`src/rtl/cmd_issuer_pkg.sv`:
```
// Shared types and constants for the command issuer: entry layout, FSM states, NOP encoding.
package cmd_issuer_pkg;

  localparam int CMD_W = 7;
  localparam logic [CMD_W-1:0] CMD_NOP = 7'd0;
  localparam int DEFAULT_WIDTH = 8;

  typedef enum logic [1:0] {
    IDLE  = 2'd0,
    ISSUE = 2'd1,
    GAP   = 2'd2
  } state_t;

  // Entry layout at the default core width; cmd_issuer mirrors this shape for its own WIDTH.
  typedef struct packed {
    logic [CMD_W-1:0]         cmd;
    logic [DEFAULT_WIDTH-1:0] din_1;
    logic [DEFAULT_WIDTH-1:0] din_2;
    logic [DEFAULT_WIDTH-1:0] din_3;
  } cmd_entry_t;

  function automatic int entry_bits(input int width);
    return CMD_W + 3 * width;
  endfunction

endpackage

```
`src/rtl/sync_fifo.sv`:
```
// Generic synchronous FIFO with occupancy count; full/empty derive from the registered count,
// so a same-cycle pop never frees space for a same-cycle push.
module sync_fifo #(
  parameter int DATA_W = 8,
  parameter int DEPTH  = 4,
  localparam int PTR_W = $clog2(DEPTH),
  localparam int CNT_W = $clog2(DEPTH + 1)
) (
  input  logic              clk,
  input  logic              rst,
  input  logic              clear,
  input  logic              push,
  input  logic              pop,
  input  logic [DATA_W-1:0] wr_data,
  output logic [DATA_W-1:0] rd_data,
  output logic              full,
  output logic              empty,
  output logic [CNT_W-1:0]  count
);

  logic [DATA_W-1:0] mem [DEPTH];
  logic [PTR_W-1:0]  wr_ptr;
  logic [PTR_W-1:0]  rd_ptr;
  logic              do_push;
  logic              do_pop;

  assign full    = (count == CNT_W'(DEPTH));
  assign empty   = (count == '0);
  assign do_push = push && !full && !clear;
  assign do_pop  = pop && !empty && !clear;
  assign rd_data = mem[rd_ptr];

  // Pointers wrap naturally because DEPTH is a power of two.
  always_ff @(posedge clk) begin
    if (rst || clear) begin
      wr_ptr <= '0;
      rd_ptr <= '0;
      count  <= '0;
    end else begin
      if (do_push) wr_ptr <= wr_ptr + PTR_W'(1);
      if (do_pop)  rd_ptr <= rd_ptr + PTR_W'(1);
      case ({do_push, do_pop})
        2'b10:   count <= count + CNT_W'(1);
        2'b01:   count <= count - CNT_W'(1);
        default: count <= count;
      endcase
    end
  end

  always_ff @(posedge clk) begin
    if (do_push && !rst) mem[wr_ptr] <= wr_data;
  end

endmodule

```
`src/rtl/cmd_issuer.sv`:
```
// Feeds buffered commands to the core: each entry is held for HOLD cycles on cmdin, then one NOP cycle.
// Source handshake: an entry transfers on a rising edge where s_valid && s_ready && !flush.
module cmd_issuer
  import cmd_issuer_pkg::*;
#(
  parameter int WIDTH = 8,
  parameter int DEPTH = 4,
  parameter int HOLD  = 4,
  localparam int CNT_W = $clog2(DEPTH + 1)
) (
  input  logic             clk,
  input  logic             rst,
  input  logic             flush,
  input  logic             s_valid,
  output logic             s_ready,
  input  logic [CMD_W-1:0] s_cmd,
  input  logic [WIDTH-1:0] s_din_1,
  input  logic [WIDTH-1:0] s_din_2,
  input  logic [WIDTH-1:0] s_din_3,
  output logic [CMD_W-1:0] cmdin,
  output logic [WIDTH-1:0] din_1,
  output logic [WIDTH-1:0] din_2,
  output logic [WIDTH-1:0] din_3,
  output logic             issue,
  output logic             busy,
  output logic [CNT_W-1:0] count,
  output state_t           state
);

  localparam int HOLD_W = (HOLD > 1) ? $clog2(HOLD) : 1;

  typedef struct packed {
    logic [CMD_W-1:0] cmd;
    logic [WIDTH-1:0] din_1;
    logic [WIDTH-1:0] din_2;
    logic [WIDTH-1:0] din_3;
  } entry_t;

  entry_t            wr_entry;
  entry_t            rd_entry;
  logic              fifo_full;
  logic              fifo_empty;
  logic              do_pop;
  state_t            next_state;
  logic [HOLD_W-1:0] hold_cnt;

  assign wr_entry = '{cmd: s_cmd, din_1: s_din_1, din_2: s_din_2, din_3: s_din_3};
  assign s_ready  = !fifo_full;
  assign busy     = (state != IDLE);

  sync_fifo #(
    .DATA_W ($bits(entry_t)),
    .DEPTH  (DEPTH)
  ) u_fifo (
    .clk     (clk),
    .rst     (rst),
    .clear   (flush),
    .push    (s_valid),
    .pop     (do_pop),
    .wr_data (wr_entry),
    .rd_data (rd_entry),
    .full    (fifo_full),
    .empty   (fifo_empty),
    .count   (count)
  );

  always_ff @(posedge clk) begin
    if (rst) state <= IDLE;
    else     state <= next_state;
  end

  // IDLE and GAP behave identically when work is queued; GAP just falls back to IDLE otherwise.
  always_comb begin
    next_state = state;
    do_pop     = 1'b0;
    if (flush) begin
      next_state = IDLE;
    end else begin
      case (state)
        IDLE, GAP: begin
          if (!fifo_empty) begin
            do_pop     = 1'b1;
            next_state = ISSUE;
          end else begin
            next_state = IDLE;
          end
        end
        ISSUE:   if (hold_cnt == '0) next_state = GAP;
        default: next_state = IDLE;
      endcase
    end
  end

  always_ff @(posedge clk) begin
    if (rst) begin
      cmdin    <= CMD_NOP;
      din_1    <= '0;
      din_2    <= '0;
      din_3    <= '0;
      issue    <= 1'b0;
      hold_cnt <= '0;
    end else begin
      issue <= do_pop;
      if (do_pop) begin
        cmdin    <= rd_entry.cmd;
        din_1    <= rd_entry.din_1;
        din_2    <= rd_entry.din_2;
        din_3    <= rd_entry.din_3;
        hold_cnt <= HOLD_W'(HOLD - 1);
      end else begin
        if (next_state != ISSUE) cmdin <= CMD_NOP;
        if (state == ISSUE && hold_cnt != '0) hold_cnt <= hold_cnt - HOLD_W'(1);
      end
    end
  end

endmodule

```
`config.mk`:
```
export PLATFORM = ihp-sg13g2
export DESIGN_NAME = cmd_issuer
export DESIGN_NICKNAME = d
export VERILOG_FILES = /design/src/rtl/cmd_issuer_pkg.sv /design/src/rtl/sync_fifo.sv /design/src/rtl/cmd_issuer.sv
export SDC_FILE = /design/constraint.sdc
export NUM_CORES = 1
export LEC_CHECK = 0
export BUFFER_PORTS_ARGS = -buffer_cell sg13g2_buf_2
export CORE_UTILIZATION = 59
export CTS_BUF_LIST = sg13g2_buf_4 sg13g2_buf_8
export CTS_CLUSTER_SIZE = 8
export DETAILED_ROUTE_END_ITERATION = 8
export GPL_TIMING_DRIVEN = 0
export HOLD_SLACK_MARGIN = 0.06
export PLACE_DENSITY = 0.83
export REMOVE_ABC_BUFFERS = 1
export SLEW_MARGIN = 20
export SYNTH_ARGS = -nofsm -noshare
export SYNTH_HDL_FRONTEND = slang
export SYNTH_HIERARCHICAL = 1
export SYNTH_SLANG_ARGS = --single-unit
```
`constraint.sdc`:
```
create_clock -name clk -period 2.1 [get_ports clk]
set_clock_uncertainty 0.05 [all_clocks]
set_input_delay 0.42 -clock clk [delete_from_list [all_inputs] [get_ports clk]]
set_output_delay 0.42 -clock clk [all_outputs]
set_load 0.02 [all_outputs]
```
==> results of run 1 <==
==> sequential cells by signal, summed over array words and instances (netlist names), named ones only <==
register and count:
u_fifo/mem 124, din_1 8, din_2 8, din_3 8, cmdin 7, u_fifo/count 3, hold_cnt 2, state 2
u_fifo/rd_ptr 2, u_fifo/wr_ptr 2, issue 1
==> per-layer routing <==
| metal | vias to the layer above | share of wire [%] | wire (um) |
|---|---|---|---|
| Metal1 | 2459 | - | - |
| Metal2 | 2158 | 56 | 13400 |
| Metal3 | 66 | 42 | 9970 |
| Metal4 | 0 | 2.2 | 524 |
| Metal5 | - | 0 | 0 |
==> repair_timing <==
| item | CTS | global route |
|---|---|---|
| setup buffers | 2 | 0 |
| resized for setup | 5 | 6 |
| pin swaps | 2 | 0 |
| endpoints found under the hold margin | 0 | 0 |
| setup endpoints to repair | 41 | 23 |
==> power by group through the flow <==
stage	registers, mW	clock network [mW]	logic (mW)
after floorplan	4.89	0	0.345
after global placement	4.90	0	0.451
after detailed placement	4.92	0	0.469
after CTS	4.88	2.68	0.478
after global routing	4.90	2.82	0.527
final	4.89	2.67	0.486
==> worst max-delay path, cell delays in order <==
cell,delay [ns]
buf_2,0.05
buf_1,0.17
buf_1,0.23
or2_1,0.23
or3_1,0.16
buf_1,0.21
buf_2,0.24
buf_2,0.22
mux2_1,0.20
==> cell usage after synthesis, types with 3 or more instances <==
| master | number |
|---|---|
| xor2_1 | 3 |
| buf_8 | 7 |
| mux4_1 | 31 |
| buf_2 | 11 |
| dfrbpq_1 | 169 |
| o21ai_1 | 13 |
| mux2_1 | 124 |
| a21oi_1 | 30 |
| inv_1 | 9 |
| buf_1 | 9 |
| buf_4 | 8 |
| or2_1 | 4 |
| or3_1 | 4 |
| nor2b_1 | 5 |
| nor2_1 | 9 |
| nand2_1 | 57 |
==> logic make-up after synthesis <==
logic type	Yosys count	synth area share [%]
mux	157	25.5
flops	169	60.9
buf+inv	46	4.11
compound gates	44	2.97
xor+xnor	5	0.533
simple gates	94	5.91
other cells	2	0.107
==> final cells by class <==
type | count | area (um^2)
clock buffer | 49 | 1160
clock inverter | 9 | 49.0
fill | 903 | 5710
inverter | 10 | 67.1
multi-input combinational | 300 | 4760
sequential | 169 | 8280
tie | 169 | 1230
timing repair buffer | 122 | 1040
==> per-stage QoR <==
stage                     util, %  setup WS (ns)  total power, mW  area, um^2  setup TNS [ns]
after detailed placement     68.8         -0.488             5.39       15300          -10.39
after floorplan                 -        -0.0637             5.24       14300          -0.954
after CTS                    74.3        0.00147             8.04       16600               0
after global placement       67.2          -1.32             5.35       15000         -112.05
final                        74.4         0.0956             8.04       16600               0
after global routing         74.4        0.00753             8.25       16600               0
==> how the worst max path moves through the flow <==
stage | startpoint | to | slack, ns | depth (start not counted)
CTS | u_fifo/count[0] | u_fifo/count[1] | 0.001 | 13
global placement | rst | u_fifo/mem[0][2] | -1.32 | 4
global route | rst | u_fifo/mem[1][22] | 0.008 | 9
finish | rst | u_fifo/mem[1][12] | 0.1 | 9
floorplan | u_fifo/count[0] | u_fifo/mem[0][2] | -0.06 | 4
detailed placement | u_fifo/count[0] | u_fifo/count[1] | -0.49 | 13
==> results.cfg, run 1 <==
[outcome]
outcome = complete, but fails checks
violations = fanout limit

[die]
ios = 74
initial_core_util_pct = 61.0
die-width_um = 187
coreArea_um2 = 22300
rows = 39
tap_cells = 0
dieHeight_um = 187
die-area_um2 = 34900

[timing]
hold_viol = 0
setup_viol = 0
rsz0062_at_grt = false
whs_ns = 0.241
post-route-min-period_ns = 2.00
relSlewSlack_pct = 82.1
worst_pin_slew_ns = 0.448
fmax_mhz = 499
drv_fanout = 1
finalCritPeriodShare_pct = 95.4
maxSlewViolCount = 0

[logic_synthesis]
netlist_instances = 517
seq_area_frac_synth_pct = 60.9
ys_types = 33
yosys.area.top_type_share_pct = 60.9
yosys-top-cells-area = dfrbpq_1, mux2_1, mux4_1
yosys.area.top_type = dfrbpq_1
ys.flop_type = dfrbpq_1
synth_area_per_cell_um2 = 26.3
synth_area_um2 = 13600
ys_warn_count = 4
ys_seq_elements = 169

[global_route]
grt_max_degree = 17
grt_use_metal4_pct = 0.167
grt.busiest_layer = Metal2
grt_usage_pct = 9.39
use_metal3_pct = 14.5
grt_pass1_wl_um = 36500
grt_pass1_vias = 5112
grt_use_metal2_pct = 23.9
grt_overflow_total = 0
antenna_found_initial = 0

[power]
combPwrFrac_pct = 6.0
ir_worst_vdd_mv = 7.34
power_density_nw_per_um2 = 485
p_sw_share_pct = 15.6
p_int_mw = 6.79
clock_power_share_pct = 33.2
leakagePower_nw = 467
seq_power_share_pct = 60.8
p_sw_mw = 1.25

[clock_tree]
clock-sinks = 169
cts_root_buf = buf_8
cts_tree = built
clk_pin_slew_ns = 0.03
hold_buffers = 0
cts_max_path_buffers = 3
htree_levels = 5
cts_made_buffers = 49
clk_latency_ns = 0.31

[setup_path]
reg2reg_slack_ns = 0.15
r2r_cells = 12
crit_arrival_ns = 2.13
critPathCaptureType = flop
path_class = input pin to flop
cp_max_fo = 8
start_kind = input pin
reg2reg_from = u_fifo/count[0]
worstPathRequired_ns = 2.23

[hold_path]
hold_path_startpoint = hold_cnt[1]
whs_path_depth = 1
hp-class = flop to flop
holdPathEnd = state[1]

[routing]
post-route-drc-count = 0
drt-total-wl_um = 23900
vias_per_cell = 5.66
vias = 4683
ant_nets = 0
drtPass1Iterations = 5
avgRoutedWirePerCell_um = 28.9
drt-initial-drc-count = 207

[final_layout]
drive_above_1_share_pct = 16.8
layout.nets = 856
antennaDiodeCount = 0
area_growth_pct = 21.9
final-instance-count-excl-fill = 828
final_cell_mix = dfrbpq_1, tiehi, mux2_1

[place]
routabilityCongestion = 0.490
dp_hpwl_um = 17300
port_buffers = 73
dp_cells = 768

[flow_run]
cap_violations = 0
Power figures use the tool's default switching activity.
==> run 2, diff against run 1 <==
--- a/config.mk
+++ b/config.mk
@@ -6,6 +6,7 @@
 export NUM_CORES = 1
 export LEC_CHECK = 0
 export BUFFER_PORTS_ARGS = -buffer_cell sg13g2_buf_2
+export CORE_MARGIN = 25
 export CORE_UTILIZATION = 59
 export CTS_BUF_LIST = sg13g2_buf_4 sg13g2_buf_8
 export CTS_CLUSTER_SIZE = 8
==> constraint.sdc (replaced) <==
create_clock -name clk -period 2.3 [get_ports clk]
set_clock_uncertainty 0.05 [all_clocks]
set_input_delay 0.46 -clock clk [delete_from_list [all_inputs] [get_ports clk]]
set_output_delay 0.46 -clock clk [all_outputs]
set_load 0.02 [all_outputs]
==> run 2 against run 1 <==
  * The flow still finishes with violations (fanout limit)
  * Critical path type unchanged
  * Largest power group unchanged
  * Routed wire length grew 3.7%
  * Sequential share of layout area grew 0.16 points
  * Highest routed layer is now Metal5
  * Die area grew 17%
  * Largest cell class unchanged
  * Setup slack gained 0.15 ns
  * Global-route usage shrank 1.2 points
  * Flip-flop and latch count is the same
  * Critical endpoint is now u_fifo/mem[0][2]
  * Combinational power shrank 8.8%
==> results.cfg, run 2 (synthesis results as in run 1) <==
[outcome]
outcome = complete, but fails checks
violations = fanout limit

[place]
routabilityCongestion = 0.502
dpl-instance-area_um2 = 15300
pre_cts_ws_ns = -0.0603
dp_hpwl_um = 18300
port_buffers = 73

[clock_tree]
cts_made_buffers = 49
hold_buffers = 0
clk_pin_slew_ns = 0.03
cts_tree = built
clock-sinks = 169
clk_latency_ns = 0.31
htree_levels = 5
cts_resized = 1
cts_root_buf = buf_8
cts_max_path_buffers = 3
cts_setup_buffers = 0

[final_layout]
postLayoutCoreUtil_pct = 74.1
drive_above_1_share_pct = 16.0
final_cell_mix = dfrbpq_1, tiehi, mux2_1
layout.nets = 852
area_growth_pct = 21.5
largest_reg_flops = 124
regMostFlops = u_fifo/mem
fin_area_um2 = 16500
antennaDiodeCount = 0

[power]
power_density_nw_per_um2 = 445
p_sw_mw = 1.16
ir_worst_vdd_mv = 3.59
p_int_mw = 6.19
leakagePower_nw = 477
p_sw_share_pct = 15.7
clock_power_share_pct = 33.3
combPwrFrac_pct = 6.0
power.total_mw = 7.35
seq_power_share_pct = 60.7

[setup_path]
crit_arrival_ns = 2.18
cp_max_fo = 8
worstPathRequired_ns = 2.43
start_kind = input pin
reg2reg_slack_ns = 0.26
critPathCaptureType = flop
path_class = input pin to flop

[die]
dieHeight_um = 202
coreArea_um2 = 22300
die-area_um2 = 40700
die-width_um = 202
tap_cells = 0
ios = 74
initial_core_util_pct = 61.0
rows = 39

[timing]
setup_viol = 0
worst_pin_slew_ns = 0.441
hold_viol = 0
post-route-min-period_ns = 2.05
fin_ws_ns = 0.247
rsz0062_at_grt = false
finalCritPeriodShare_pct = 89.2
maxSlewViolCount = 0
fmax_mhz = 487
drv_fanout = 1
relSlewSlack_pct = 82.4

[global_route]
grt_pass1_wl_um = 37900
grt_pass1_vias = 5220
antenna_found_initial = 0
grt_max_degree = 17
grt_usage_pct = 8.18
grt_overflow_total = 0

[routing]
vias = 4668
wl_metal4_um = 623
post-route-drc-count = 0
wl_metal3_um = 10400
drtPass1Iterations = 4
drt-initial-drc-count = 183
drt-total-wl_um = 24800
vias_per_cell = 5.67
ant_nets = 0
avgRoutedWirePerCell_um = 30.1
wl_metal2_um = 13800

[hold_path]
hp-class = flop to flop

[flow_run]
cap_violations = 0
==> run 2: changes by cell type in the layout (fill, tap and decap cells not counted) <==
cell	previous run	this run
nor2b_2	1	0
buf_1	42	44
buf_2	78	74
buf_4	2	0
nor2b_1	4	5
==> run 2: layout make-up <==
cell class,count,area [um^2]
clock buffer,49,1160
clock inverter,9,49.0
fill,876,5760
inverter,10,67.1
multi-input combinational,300,4760
sequential,169,8280
tie,169,1230
timing repair buffer,118,991
==> run 2: path summary, 6_finish.rpt <==
path | from | endpoint | depth (start not counted)
max reg2reg | u_fifo/count[0] | u_fifo/count[0] | 11
max | rst | u_fifo/mem[0][2] | 8
min reg2reg | hold_cnt[1] | state[1] | 1
min | hold_cnt[1] | state[1] | 1
==> run 2: through the flow <==
stage	TNS, ns	hold slack [ns]	std cells
final	0	0.240	824
after global routing	0	0.260	824
after CTS	0	0.239	825
after detailed placement	-0.632	0.231	767
after global placement	-88.68	0.222	721
after floorplan	0	0.218	648
==> run 2: worst max-delay path, cell delays in order <==
cell and delay [ns]:
buf_2 0.08, buf_1 0.16, or2_1 0.24, nor4_2 0.12
buf_1 0.22, buf_1 0.32, buf_1 0.32, mux2_2 0.24
==> run 2: power groups by stage <==
stage	sequential, mW	clock, mW	combinational (mW)
after CTS	4.46	2.46	0.440
after detailed placement	4.49	0	0.433
after global placement	4.47	0	0.412
final	4.46	2.45	0.443
after global routing	4.48	2.59	0.482
after floorplan	4.47	0	0.315
==> run 2: metal layers <==
| layer | track usage (%) | vias to the layer above | part of all wire, % |
|---|---|---|---|
| Metal1 | - | 2451 | - |
| Metal2 | 21.0 | 2137 | 56 |
| Metal3 | 12.4 | 78 | 42 |
| Metal4 | 0.318 | 2 | 2.5 |
| Metal5 | 0 | - | 0.016 |
